<file path="config.mk">
export PLATFORM = ihp-sg13g2
export DESIGN_NAME = lfsr_checker_16bit
export DESIGN_NICKNAME = d
export VERILOG_FILES = /design/src/rtl/lfsr_checker_16bit.sv
export SDC_FILE = /design/constraint.sdc
export NUM_CORES = 1
export LEC_CHECK = 0
export ABC_AREA = 1
export BUFFER_PORTS_ARGS = -buffer_cell sg13g2_buf_4
export CAP_MARGIN = 20
export CORE_ASPECT_RATIO = 1.4
export CORE_MARGIN = 20
export CORE_UTILIZATION = 62
export DETAILED_ROUTE_END_ITERATION = 16
export GPL_TIMING_DRIVEN = 0
export PLACE_DENSITY = 0.93
export SYNTH_ARGS = -nofsm -noshare
export SYNTH_HDL_FRONTEND = slang
export SYNTH_SLANG_ARGS = --single-unit
</file>
<file path="constraint.sdc">
create_clock -name clk -period 2.45 [get_ports clk]
set_input_delay 0 -clock clk [delete_from_list [all_inputs] [get_ports clk]]
set_output_delay 0 -clock clk [all_outputs]
set_load 0.005 [all_outputs]
</file>
<file path="src/rtl/lfsr_checker_16bit.sv">
// Receive-side PRBS checker for the 16-bit LFSR generator: self-syncs, then flywheels.
// Optional per-bit error counting is enabled with `define LFSR_CHK_BITCNT_EN.
module lfsr_checker_16bit #(
  parameter int unsigned SYNC_COUNT  = 4,
  parameter int unsigned LOSS_THRESH = 3,
  parameter int unsigned CNT_W       = 16
) (
  input  logic             clk,
  input  logic             rst,
  input  logic             en,
  input  logic [15:0]      d,
  input  logic             clr,
  output logic             locked,
  output logic             err_pulse,
  output logic [CNT_W-1:0] err_word_cnt,
  output logic [CNT_W-1:0] bit_err_cnt
);

  typedef enum logic {SEARCH, LOCKED} state_t;

  localparam logic [7:0] SYNC_N = 8'(SYNC_COUNT);
  localparam logic [7:0] LOSS_N = 8'(LOSS_THRESH);

  state_t      state, state_nxt;
  logic [15:0] exp_q, exp_nxt;
  logic [7:0]  run_q, run_nxt;
  logic [7:0]  miss_q, miss_nxt;
  logic        word_err;

  function automatic logic [15:0] nxt(input logic [15:0] x);
    return {x[14:0], x[0] ^ x[7] ^ x[15]};
  endfunction

  always_comb begin
    state_nxt = state;
    exp_nxt   = exp_q;
    run_nxt   = run_q;
    miss_nxt  = miss_q;
    word_err  = 1'b0;
    if (en) begin
      case (state)
        SEARCH: begin
          // reseed from received data every word; zero word is never a match
          exp_nxt = nxt(d);
          if ((d == exp_q) && (d != '0)) run_nxt = run_q + 8'd1;
          else                           run_nxt = '0;
          if (run_nxt == SYNC_N) begin
            state_nxt = LOCKED;
            run_nxt   = '0;
            miss_nxt  = '0;
          end
        end
        LOCKED: begin
          exp_nxt = nxt(exp_q);
          if (d == exp_q) begin
            miss_nxt = '0;
          end else begin
            word_err = 1'b1;
            miss_nxt = miss_q + 8'd1;
            if (miss_nxt == LOSS_N) begin
              state_nxt = SEARCH;
              run_nxt   = '0;
              miss_nxt  = '0;
              exp_nxt   = nxt(d);
            end
          end
        end
        default: state_nxt = SEARCH;
      endcase
    end
  end

  always_ff @(posedge clk or posedge rst) begin
    if (rst) begin
      state     <= SEARCH;
      exp_q     <= '0;
      run_q     <= '0;
      miss_q    <= '0;
      err_pulse <= 1'b0;
    end else begin
      state     <= state_nxt;
      exp_q     <= exp_nxt;
      run_q     <= run_nxt;
      miss_q    <= miss_nxt;
      err_pulse <= word_err;
    end
  end

  assign locked = (state == LOCKED);

  always_ff @(posedge clk or posedge rst) begin
    if (rst)                               err_word_cnt <= '0;
    else if (clr)                          err_word_cnt <= '0;
    else if (word_err && !(&err_word_cnt)) err_word_cnt <= err_word_cnt + 1'b1;
  end

`ifdef LFSR_CHK_BITCNT_EN
  logic [4:0]       pop;
  logic [CNT_W+4:0] bit_sum;

  always_comb begin
    pop = '0;
    for (int unsigned i = 0; i < 16; i++) pop = pop + {4'b0, d[i] ^ exp_q[i]};
    bit_sum = {5'b0, bit_err_cnt} + {{CNT_W{1'b0}}, pop};
  end

  // clamp whole increment at all-ones rather than wrapping the overflow
  always_ff @(posedge clk or posedge rst) begin
    if (rst)         bit_err_cnt <= '0;
    else if (clr)    bit_err_cnt <= '0;
    else if (word_err) begin
      if (|bit_sum[CNT_W+4:CNT_W]) bit_err_cnt <= '1;
      else                         bit_err_cnt <= bit_sum[CNT_W-1:0];
    end
  end
`else
  assign bit_err_cnt = '0;
`endif

endmodule

</file>
## Yosys cells after proc, flatten, opt, wreduce, memory -nomap -nowiden

Cells that the tools add are included.
Widths: inputs -> output; s select.

| word-level totals | value |
|---|---|
| flip-flop bits (word level) | 50 |
| bits of input ports | 20 |
| output and inout port bits | 34 |
| logic and storage cells | 51 |

| operators by class | value |
|---|---|
| $add $sub $neg | 3 |
| equal/unequal tests | 6 |
| muxes and demuxes | 23 |
| bitwise logic cells | 5 |
| reduce and logical (&&, ||, !) cells | 8 |

Operators with widths:

| kind | number |
|---|---|
| $mux 8 | 9 |
| $mux 16 | 4 |
| $pmux 16 s2 | 1 |
| $pmux 8 s2 | 2 |
| $add 16x1->16 const B | 1 |
| $add 8x1->8 const B | 2 |
| $eq 16x16->1 | 1 |
| $reduce_and 16->1 | 1 |
| $reduce_bool 16->1 | 1 |
| $eq 8x2->1 const B | 1 |
| $eq 8x3->1 const B | 1 |
| $mux 1 | 6 |
| $ne 2x2->1 const B | 2 |
| $xor 1x1->1 | 4 |
| $reduce_and 3->1 | 1 |
| $logic_and 1x1->1 | 2 |
| $ne 2x1->1 const B | 1 |
| $pmux 1 s2 | 1 |
| $reduce_and 2->1 | 1 |
| $reduce_bool 2->1 | 1 |
| $logic_not 1->1 | 1 |
| $not 1->1 | 1 |

## Logic depth before layout (Yosys ltp)

Gate-level depths: netlist of the first run.

| depth | value |
|---|---|
| word-level depth | 8 |
| depth in mapped cells | 16 |

## Worst setup path before layout of the first run

Ideal clock, no wire load.

| timing path | value |
|---|---|
| kind | register to register |
| start point | register err_word_cnt[0] |
| end point | register err_word_cnt[14] |
| data arrival time | 1490 ps |
| data required time | 2331 ps |
| slack | 840 ps |
| cell stages (with the launch flop) | 13 |
| cell sequence | dfrbpq_1 > nand2_2 > nor3_2 > nand4_1 > nor3_2 > nand4_1 > nor3_2 > nand3_1 > nand2_2 > nand2_2 > buf_4 > nand2_1 > nand2_1 |

| between the ends | value |
|---|---|
| cells in the longest elaborated chain, start to end | 4 |

RTL lines:

| element | line | source |
|---|---|---|
| from (decl) | 15 | `output logic [CNT_W-1:0] err_word_cnt,` |
| from (signal assigned) | 94 | `else if (word_err && !(&err_word_cnt)) err_word_cnt <= err_word_cnt + 1'b1;` |
| branches (longest 4 deep; another with $add 16x1->16) | n/a |  |

Several ways; the timed one is not identified. The select of a mux whose other input is x is not followed.
A chain may end at the register's enable or synchronous reset.

## Final worst setup path of the first run

| timing path | value |
|---|---|
| start point | register err_word_cnt[0] |
| end point | register err_word_cnt[12] |

Same word-level chain as after synthesis.

==> summary.md, run 1 <==
| Metric | Value |
|---|---|
| Simple-Gate Fraction of Synth Area | `28.8%` |
| Final Cycle Share | `91.2%` |
| Iteration-0 DRC Markers | `209` |
| Mapped cell area | `0.00546 mm²` |
| Total grt overflow | `0` |
| Synth top area share | `44.9%` |
| Setup Total Neg Slack | `0 ns` |
| Worst path slowest cell | `dfrbpq_1` |
| Die span in x | `119 µm` |
| Initial antenna violation count | `0` |
| Startpoint type of the worst setup path | `flop` |
| Die height | `151 µm` |
| Clock buffer depth | `2` |
| Initial core utilization | `65.5%` |
| Largest family of logic cells by synthesized area | `simple AND/OR/NAND/NOR gates` |
| Status | `finished, final reports clean` |
| Top cells by area, synth | `dfrbpq_1 (45%), nand2_1 (10%), o21ai_1 (7.5%)` |
| Uppermost layer routed | `Metal5` |
| DR vias | `3099` |
| Largest net degree at the start of global routing | `9` |
| Mux cell area share after synthesis | `0%` |
| Reg2Reg Depth | `13` |
| Worst Path Required | `2.57 ns` |
| Htree depth | `3` |
| Post-synth top flop | `dfrbpq_1` |
| Metal3 WL | `4.32 mm` |
| Slew margin rel. | `85.1%` |
| RD Place Congestion | `0.499` |
| Count of pins over their slew limit | `0` |
| P_leak | `0.152 µW` |
| Max IR drop VDD | `2.94 mV` |
| Arrival time of the worst setup path | `2.35 ns` |
| Fin crit period | `2.23 ns` |
| Share of layout cells above drive strength 1 | `11.0%` |
| Layout Nets | `526` |
| Number of cells on the critical path | `13` |
| WL/cell | `22.0 µm` |
| WL Metal4 | `918 µm` |
| TritonCTS Buffers | `9` |
| Synth warn | `1` |
| Hold WC Path Type | `in2reg` |
| Largest area contributor in the synthesized netlist | `dfrbpq_1` |
| Hold path depth | `3` |
| Tap cells | `0` |
| Distinct cell type count of the synthesized netlist | `23` |
| Compound-cell area share of the yosys netlist | `11.7%` |
| Die Area | `0.0180 mm²` |
| Ant diodes | `0` |
| CORE AREA | `0.00833 mm²` |
| Area grow syn2layout | `21.4%` |
| WL final | `11.2 mm` |
| Clock-pin slew on the worst setup and hold paths | `0.05 ns` |
| Top Family by Delay on Critical Path | `simple AND/OR/NAND/NOR gates` |
| Xor/xnor share of the synthesized area | `5.58%` |
| Syn_area_per_cell | `13.4 µm²` |
| # fillers | `329` |
| Row Count | `28` |
| Sequential cell area fraction in the yosys report | `44.9%` |
| Final Hold Slack | `0.0122 ns` |
| Total GRT Usage | `8.89%` |
| Post-CTS setup buffers | `0` |
| First-pass GRT wire length | `17.9 mm` |
| Final Hold Fails | `0` |
| Final antenna-violating net count | `0` |
| Wl on Metal2 | `5.98 mm` |
| Max Cap Violations | `0` |
| Reg area | `0.00245 mm²` |
| Clk sinks | `50` |
| Root Driver | `buf_4` |
| CP bufs+invs | `2` |
| Fmax | `0.448 GHz` |
| Worst Setup Path Type | `reg2reg` |
| Sequence of cells on the critical path | `nand2_2 > nor3_2 > nand4_1 > nor3_2 > nand4_1 > nor3_2 > nand3_1 > nand2_2 > nand2_2 > buf_4 > buf_1 > nand2_1 > nand2_1` |
| Drt drc | `0` |
| CTS tree | `done` |
| Boundary pin count | `54` |
| Worst Tran Pin Value | `0.374 ns` |
| Pwr Density | `242 mW/mm²` |
| Avg Vias per Cell | `6.08` |
| Vias in the first global route | `2919` |
| Post-DP HPWL | `8.35 mm` |
| Skew-Pair Late Insertion Delay | `0.24 ns` |
| CP max FO | `8` |
| DR pass1 iterations | `4` |
| Post-Synthesis Cells | `409` |
| Setup violations, final | `0` |
| Multi-input gate area | `0.00252 mm²` |
| Clock skew | `0.00644 ns` |
| PnR Total Power | `1600 µW` |
| Max stage delay on crit path | `0.26 ns` |
| Crit. End Element | `flop` |
| RSZ-0062 raised after global routing | `no` |
| Pins over their fanout limit | `0` |
| Synthesized flop and latch total | `50` |
| IO Port Bufs | `36` |
==> Yosys cell counts (5+ instances only) <==
| cell type | count |
|---|---|
| a21oi_1 | 22 |
| inv_1 | 51 |
| nor3_1 | 18 |
| nand2b_1 | 5 |
| dfrbpq_1 | 50 |
| o21ai_1 | 45 |
| buf_1 | 24 |
| nand3_1 | 25 |
| xor2_1 | 11 |
| nand4_1 | 7 |
| nor4_1 | 7 |
| xnor2_1 | 10 |
| nor2_1 | 34 |
| nand2_1 | 79 |
==> layout make-up <==
| type | count | area share (%) |
|---|---|---|
| buffer | 27 | 3.12 |
| multi-input combinational | 280 | 38.0 |
| tie | 16 | 1.75 |
| inverter | 51 | 4.19 |
| timing repair buffer | 71 | 13.5 |
| clock buffer | 9 | 1.97 |
| clock inverter | 6 | 0.493 |
| sequential | 50 | 37.0 |
==> layout by cell type (no fill, tap or decap), drive strengths merged <==
| cell type | n |
|---|---|
| a22oi | 3 |
| a21oi | 22 |
| nand2 | 83 |
| inv | 57 |
| nor3 | 22 |
| nor2b | 4 |
| dlygate4sd3 | 13 |
| and2 | 1 |
| buf | 94 |
| dfrbpq | 50 |
| nor2 | 34 |
| nor4 | 7 |
| xor2 | 11 |
| xnor2 | 10 |
| nand3 | 25 |
| nand3b | 1 |
| nand4 | 7 |
| tielo | 16 |
| o21ai | 45 |
| nand2b | 5 |
==> worst reg2reg max path, delay by kind of cell (launching register included) <==
family        cells  stage delay (ns)
buf+inv           2             0.26
simple gates     11             1.61
flops             1             0.26
==> flip-flops by register name (all words and copies together), names as in the netlist <==
signal,count
miss_q,8
locked,1
err_word_cnt,16
exp_q,16
run_q,8
err_pulse,1
==> per-stage QoR <==
step	setup WS [ns]	utilization (%)	area [µm²]	cells
2_1_floorplan	0.840	-	5570	424
3_3_place_gp	0.526	73.1	6090	460
3_5_place_dp	0.273	75.0	6250	482
4_1_cts	0.255	79.6	6630	510
5_1_grt	0.0867	79.6	6630	510
6_report	0.215	79.6	6630	510
==> cells by family after synthesis <==
family / count (synthesis)
xor+xnor: 21
flops: 50
compound gates: 70
buf+inv: 78
other cells: 1
simple gates: 189
==> timing repair <==
action / 4_1_cts / 5_1_grt
endpoints found under the hold margin: 13 / 0
hold buffers: 13 / 0
resized for setup: 0 / 0
==> worst paths after layout <==
path	slack, ns	start	to
setup / recovery	0.22	err_word_cnt[0]$_DFFE_PP0P_	err_word_cnt[12]$_DFFE_PP0P_
hold / removal	0.01	d[0]	exp_q[1]$_DFFE_PP0P_
setup reg to reg	0.22	err_word_cnt[0]$_DFFE_PP0P_	err_word_cnt[12]$_DFFE_PP0P_
hold reg to reg	0.31	miss_q[7]$_DFFE_PP0P_	miss_q[7]$_DFFE_PP0P_
max in group asynchronous	2.00	rst	err_word_cnt[11]$_DFFE_PP0P_
min in group asynchronous	0.14	rst	exp_q[4]$_DFFE_PP0P_
==> report_power, final <==
group	switching [µW]	total (µW)	internal [µW]
combinational	76.8	140	62.7
sequential	12.3	1140	1120
clock	187	329	143
==> routing by layer <==
layer / vias to the layer above / global-route usage, %
Metal5: - / 0
Metal4: 2 / 0.164
Metal3: 186 / 11.7
Metal2: 1373 / 25.7
Metal1: 1538 / -
Note: power is estimated with default switching activity, not from simulation.
==> run 2: changes to the inputs <==
--- a/config.mk
+++ b/config.mk
@@ -12,7 +12,6 @@
 export CORE_MARGIN = 20
 export CORE_UTILIZATION = 62
 export DETAILED_ROUTE_END_ITERATION = 16
-export GPL_TIMING_DRIVEN = 0
 export PLACE_DENSITY = 0.93
 export SYNTH_ARGS = -nofsm -noshare
 export SYNTH_HDL_FRONTEND = slang
==> summary.md, run 2 (synthesized netlist as in run 1, its figures left out) <==
| Metric | Value |
|---|---|
| Count of pins over their slew limit | `0 (unchanged)` |
| Initial core utilization | `65.5% (unchanged)` |
| Layout Nets | `498 (-5.3%)` |
| Worst Tran Pin Value | `0.304 ns (-0.0702 ns)` |
| Sequence of cells on the critical path | `nand2_2 > nor3_2 > nand4_1 > nor3_2 > nand4_1 > nor3_2 > nand3_1 > nand2_2 > buf_1 > buf_1 > nand3_1 > nand2_1` |
| Critical path origin | `err_word_cnt[0]$_DFFE_PP0P_` |
| R2R setup slack | `0.38 ns (+0.16 ns)` |
| Initial antenna violation count | `0 (unchanged)` |
| Arrival time of the worst setup path | `2.19 ns (-0.16 ns)` |
| CTS resizes | `0 (unchanged)` |
| Final Hold Slack | `0.0162 ns (+0.00401 ns)` |
| Reg2Reg Depth | `12 (-1)` |
| Worst Setup Path Type | `reg2reg` |
| Total GRT Usage | `8.46% (-0.43 points)` |
| Clock buffer depth | `2 (unchanged)` |
| Max IR drop VDD | `3.21 mV (+9.3%)` |
| Root Driver | `buf_4` |
| Worst path slowest cell | `nand4_1` |
| Drt drc | `0 (unchanged)` |
| TritonCTS Buffers | `9 (unchanged)` |
| Commonest non-fill, non-tap cell in the layout | `nand2_1` |
| Boundary pin count | `54 (unchanged)` |
| Final Cycle Share | `84.6% (-6.6 points)` |
| Multi-input gate area | `0.00252 mm² (unchanged)` |
| Crit. End Element | `flop` |
| Tap cells | `0 (unchanged)` |
| Post-DP HPWL | `8.27 mm (-0.93%)` |
| Die Area | `0.0180 mm² (unchanged)` |
| Skew-Pair Late Insertion Delay | `0.23 ns (about the same)` |
| Setup Total Neg Slack | `0 ns (unchanged)` |
| WL/cell | `21.9 µm (-0.74%)` |
| P_leak | `0.158 µW (+3.9%)` |
| Clk sinks | `50 (unchanged)` |
| Vias in the first global route | `2744 (-6.0%)` |
| Most used cell, CP | `nor3_2` |
| RD Place Congestion | `0.501 (+0.48%)` |
| Area grow syn2layout | `16.7%` |
| Max stage delay on crit path | `0.26 ns (about the same)` |
| Clock-pin slew on the worst setup and hold paths | `0.05 ns (about the same)` |
| Final Hold Fails | `0 (unchanged)` |
| Htree depth | `3 (unchanged)` |
| Commonest non-fill, non-tap cells in the layout | `nand2_1 (79), inv_1 (57), dfrbpq_1 (50)` |
| Final antenna-violating net count | `0 (unchanged)` |
| Row Count | `28 (unchanged)` |
| # fillers | `373 (+13%)` |
| End of the worst register-to-register path | `err_word_cnt[14]$_DFFE_PP0P_` |
| CP endpoint | `err_word_cnt[14]$_DFFE_PP0P_` |
| Fin crit period | `2.07 ns (-0.163 ns)` |
| Startpoint type of the worst setup path | `flop` |
| Worst Path Required | `2.57 ns (about the same)` |
| CP max FO | `8 (unchanged)` |
| Worst R2R Start | `err_word_cnt[0]$_DFFE_PP0P_` |
| Clock skew | `0.00358 ns (-0.00287 ns)` |
| RSZ-0062 raised after global routing | `no` |
| Max Cap Violations | `0 (unchanged)` |
| First-pass GRT wire length | `17.0 mm (-5.3%)` |
| Ant diodes | `0 (unchanged)` |
| Avg Vias per Cell | `6.05 (-0.44%)` |
| PnR Total Power | `1590 µW (-1.0%)` |
| Largest net degree at the start of global routing | `9 (unchanged)` |
| Iteration-0 DRC Markers | `192 (-8.1%)` |
| CTS tree | `done` |
| Reg area | `0.00245 mm² (unchanged)` |
| CORE AREA | `0.00833 mm² (unchanged)` |
| WL final | `10.5 mm (-6.2%)` |
| Pwr Density | `249 mW/mm² (+2.9%)` |
| Largest registers | `err_word_cnt: 16 flops, exp_q: 16 flops` |
| IO Port Bufs | `37 (+2.8%)` |
| Pins over their fanout limit | `0 (unchanged)` |
| Slew margin rel. | `87.9% (+2.8 points)` |
| DR vias | `2916 (-5.9%)` |
| Die span in x | `119 µm (unchanged)` |
| Util after Layout | `76.5% (-3.0 points)` |
| DR pass1 iterations | `4 (unchanged)` |
| Share of layout cells above drive strength 1 | `11.2% (+0.22 points)` |
| Total grt overflow | `0 (unchanged)` |
| Hold WC Path Type | `in2reg` |
| Setup violations, final | `0 (unchanged)` |
| Die height | `151 µm (unchanged)` |
| Fmax | `0.483 GHz (+7.9%)` |
| Status | `finished, final reports clean` |
## run 2: cell types whose count changed in the layout (fill, tap and decap cells not counted)
cell           previous run  this run
dlygate4sd3_1            13         8
buf_1                    46        25
buf_2                     2         0
## run 2: repair_timing
item                                   in CTS  in global routing
setup buffers                               0                  0
hold buffers                                8                  0
endpoints found under the hold margin       8                  0
## run 2: per-stage QoR
| step | instance area [µm²] | std cells | setup WS (ns) |
|---|---|---|---|
| 2_1_floorplan | 5570 | 424 | 0.840 |
| 3_3_place_gp | 6080 | 459 | 0.550 |
| 3_5_place_dp | 6080 | 459 | 0.415 |
| 4_1_cts | 6380 | 482 | 0.397 |
| 5_1_grt | 6380 | 482 | 0.120 |
| 6_report | 6380 | 482 | 0.378 |
## run 2: how the worst min path moves through the flow
stage	from	end	slack, ns	depth (start not counted)
global placement	err_pulse$_DFF_PP0_	err_pulse	0.23	1
detailed placement	err_pulse$_DFF_PP0_	err_pulse	0.23	1
global route	d[5]	exp_q[6]$_DFFE_PP0P_	0.0005	3
CTS	d[5]	exp_q[6]$_DFFE_PP0P_	0.0002	3
floorplan	clr	err_word_cnt[10]$_DFFE_PP0P_	0.13	3
finish	d[5]	exp_q[6]$_DFFE_PP0P_	0.02	3
## run 2: final cells by class
class,instances,area share (%)
Clock buffer,9,2.05
Clock inverter,6,0.512
Inverter,51,4.35
Multi-Input combinational cell,280,39.5
Sequential cell,50,38.4
Tie cell,16,1.82
Timing Repair Buffer,70,13.3
## run 2: worst max-delay path: cells and delay by family, from the launching register on
family / cells / cell delay [ns]
simple gates: 10 / 1.40
buf+inv: 2 / 0.30
flops: 1 / 0.24
## run 2: power breakdown
| part | total, µW | internal (µW) | switching [µW] |
|---|---|---|---|
| Clock | 326 | 143 | 183 |
| Combinational | 126 | 53.4 | 72.8 |
| Sequential | 1140 | 1120 | 12.4 |
| Total | 1590 | 1320 | 268 |
## run 2: layer usage
metal   vias up  GRT usage [%]  routed length [µm]
Metal1     1489              -                   -
Metal2     1286           24.2                5670
Metal3      141           11.0                4050
Metal4        0          0.628                 823
Metal5        -              0                   0
==> run 3: changes to the inputs <==
--- a/config.mk
+++ b/config.mk
@@ -10,9 +10,9 @@
 export CAP_MARGIN = 20
 export CORE_ASPECT_RATIO = 1.4
 export CORE_MARGIN = 20
-export CORE_UTILIZATION = 62
+export CORE_UTILIZATION = 57
 export DETAILED_ROUTE_END_ITERATION = 16
-export PLACE_DENSITY = 0.93
+export PLACE_DENSITY = 0.87
 export SYNTH_ARGS = -nofsm -noshare
 export SYNTH_HDL_FRONTEND = slang
 export SYNTH_SLANG_ARGS = --single-unit
==> constraint.sdc (replaced) <==
create_clock -name clk -period 2 [get_ports clk]
set_input_delay 0 -clock clk [delete_from_list [all_inputs] [get_ports clk]]
set_output_delay 0 -clock clk [all_outputs]
set_load 0.005 [all_outputs]
==> summary.md, run 3 (synthesized netlist as in run 1, its figures left out) <==
| Metric | Value |
|---|---|
| Status | `finished, final reports clean` |
| Fin crit period | `1.94 ns (-0.127 ns)` |
| Fmax | `0.514 GHz (+6.6%)` |
| DR pass1 iterations | `4 (unchanged)` |
| Final Hold Fails | `0 (unchanged)` |
| Worst R2R Start | `err_word_cnt[1]$_DFFE_PP0P_` |
| Iteration-0 DRC Markers | `286 (+49%)` |
| CTS tree | `done` |
| PnR Total Power | `1960 µW (+23%)` |
| CP max FO | `7 (-1)` |
| Worst Tran Pin Value | `0.347 ns (+0.0429 ns)` |
| Comb power frac | `8.2% (+0.2 points)` |
| Pins over their fanout limit | `0 (unchanged)` |
| Avg Vias per Cell | `6.04 (-0.19%)` |
| Hold WC Path Type | `in2reg` |
| Skew-Pair Late Insertion Delay | `0.24 ns (about the same)` |
| Largest net degree at the start of global routing | `9 (unchanged)` |
| Worst path slowest cell | `nand4_1` |
| Clock buffer depth | `2 (unchanged)` |
| Cell Int Power | `1620 µW (+23%)` |
| Commonest non-fill, non-tap cell in the layout | `nand2_1` |
| Share of layout cells above drive strength 1 | `12.8% (+1.5 points)` |
| Most used cell, CP | `nor3_2` |
| Die Area | `0.0191 mm² (+6.1%)` |
| Vias in the first global route | `2739 (-0.18%)` |
| Row Count | `29 (+3.6%)` |
| Arrival time of the worst setup path | `2.06 ns (-0.13 ns)` |
| Largest registers | `err_word_cnt: 16 flops, exp_q: 16 flops` |
| Die height | `156 µm (+3.2%)` |
| WL final | `11.1 mm (+5.5%)` |
| Max Cap Violations | `0 (unchanged)` |
| Clk sinks | `50 (unchanged)` |
| P_leak | `0.192 µW (+21%)` |
| Root Driver | `buf_4` |
| Hold_sp | `d[7]` |
| Initial core utilization | `60.3% (-5.2 points)` |
| Commonest non-fill, non-tap cells in the layout | `nand2_1 (78), inv_1 (57), dfrbpq_1 (49)` |
| Clock share of power | `20.9% (+0.4 points)` |
| Util after Layout | `72.0% (-4.5 points)` |
| Die span in x | `123 µm (+2.9%)` |
| Setup violations, final | `0 (unchanged)` |
| Sequence of cells on the critical path | `nand2_2 > nor3_2 > nand4_1 > nor3_2 > nand4_1 > nor3_2 > nand3_1 > nand2_2 > buf_2 > nand3_1 > nand2_1` |
| Wl on Metal2 | `6.35 mm (+12%)` |
| Worst Setup Path Type | `reg2reg` |
| Reg2Reg Depth | `11 (-1)` |
| Worst Path Required | `2.12 ns (-0.45 ns)` |
| Boundary pin count | `54 (unchanged)` |
| CORE AREA | `0.00905 mm² (+8.6%)` |
| IO Port Bufs | `37 (unchanged)` |
| Final Cycle Share | `97.2% (+13 points)` |
| Switching portion of total power | `17.4% (+0.47 points)` |
| Reg power frac | `70.9% (-0.6 points)` |
| WL Metal4 | `764 µm (-7.2%)` |
| End of the worst register-to-register path | `err_word_cnt[10]$_DFFE_PP0P_` |
| Total GRT Usage | `8.06% (-0.40 points)` |
| Clock-pin slew on the worst setup and hold paths | `0.05 ns (about the same)` |
| Max IR drop VDD | `2.59 mV (-19%)` |
| Post-DP HPWL | `8.52 mm (+3.0%)` |
| Max stage delay on crit path | `0.26 ns (about the same)` |
| DR vias | `2983 (+2.3%)` |
| Tap cells | `0 (unchanged)` |
| Crit. End Element | `flop` |
| Clock skew | `0.00641 ns (+0.00283 ns)` |
| Count of pins over their slew limit | `0 (unchanged)` |
| CP endpoint | `err_word_cnt[10]$_DFFE_PP0P_` |
| Drt drc | `0 (unchanged)` |
| R2R setup slack | `0.06 ns (-0.32 ns)` |
| Metal3 WL | `4.00 mm (-1.2%)` |
| Placed cell areas | `0.00611 mm² (+0.54%)` |
| Initial antenna violation count | `0 (unchanged)` |
| First-pass GRT wire length | `17.4 mm (+2.6%)` |
| Area grow syn2layout | `19.4%` |
| TritonCTS Buffers | `9 (unchanged)` |
| Total grt overflow | `0 (unchanged)` |
| Startpoint type of the worst setup path | `flop` |
| Ant diodes | `0 (unchanged)` |
| Post-route cell area | `0.00652 mm² (+2.2%)` |
| Critical path origin | `err_word_cnt[1]$_DFFE_PP0P_` |
| Htree depth | `3 (unchanged)` |
| Layout Nets | `510 (+2.4%)` |
| Final antenna-violating net count | `0 (unchanged)` |
| RD Place Congestion | `0.523 (+4.3%)` |
| WL/cell | `22.5 µm (+3.0%)` |
| Sw power | `341 µW (+27%)` |
| Pwr Density | `301 mW/mm² (+21%)` |
| Slew margin rel. | `86.2% (-1.7 points)` |
[run 3: power groups by stage]
stage	Sequential [µW]	Combinational, µW	Clock (µW)
4_1_cts	1390	155	415
5_1_grt	1390	178	453
3_3_place_gp	1410	136	0
2_1_floorplan	1410	91.5	0
3_5_place_dp	1410	143	0
6_report	1390	162	409
[run 3: cell type report]
type | instances | area (µm²)
fill | 452 | 2530
inverter | 51 | 278
multi-input combinational | 280 | 2520
tie | 16 | 116
timing repair buffer | 82 | 987
clock buffer | 9 | 131
clock inverter | 6 | 32.7
sequential | 50 | 2450
[run 3: repair_timing]
action,in CTS,in global routing
setup buffers,0,7
hold endpoints to repair,10,2
gates resized for setup,0,4
hold buffers,9,2
setup endpoints to repair,0,20
[run 3: routing by layer]
metal	part of all wire, %	track usage, %	up-vias
Metal1	-	-	1509
Metal2	57	24.4	1347
Metal3	36	9.77	125
Metal4	6.9	0.302	2
Metal5	0	0	-
[run 3: how the worst min path moves through the flow]
stage / to / slack (ns) / cells past startpoint
floorplan: err_word_cnt[10]$_DFFE_PP0P_ / 0.13 / 3
global placement: err_word_cnt[15]$_DFFE_PP0P_ / 0.16 / 2
detailed placement: err_word_cnt[15]$_DFFE_PP0P_ / 0.16 / 2
CTS: exp_q[2]$_DFFE_PP0P_ / 0.0004 / 3
global route: exp_q[8]$_DFFE_PP0P_ / 0.004 / 3
finish: exp_q[8]$_DFFE_PP0P_ / 0.009 / 3
[run 3: per-stage QoR]
stage | instances | hold WS [ns] | setup TNS [ns] | worst slack, ns
finish | 494 | 0.00891 | 0 | 0.0557
global route | 494 | 0.00400 | -0.921 | -0.0897
CTS | 485 | 0.000414 | 0 | 0.0591
detailed placement | 461 | 0.164 | 0 | 0.0684
global placement | 461 | 0.163 | 0 | 0.206
floorplan | 424 | 0.130 | 0 | 0.390
[run 3: worst max-delay path, delay by kind of cell (launching register included)]
family / cells / cell delay [ns]
simple gates: 10 / 1.44
buf+inv: 1 / 0.13
flops: 1 / 0.24
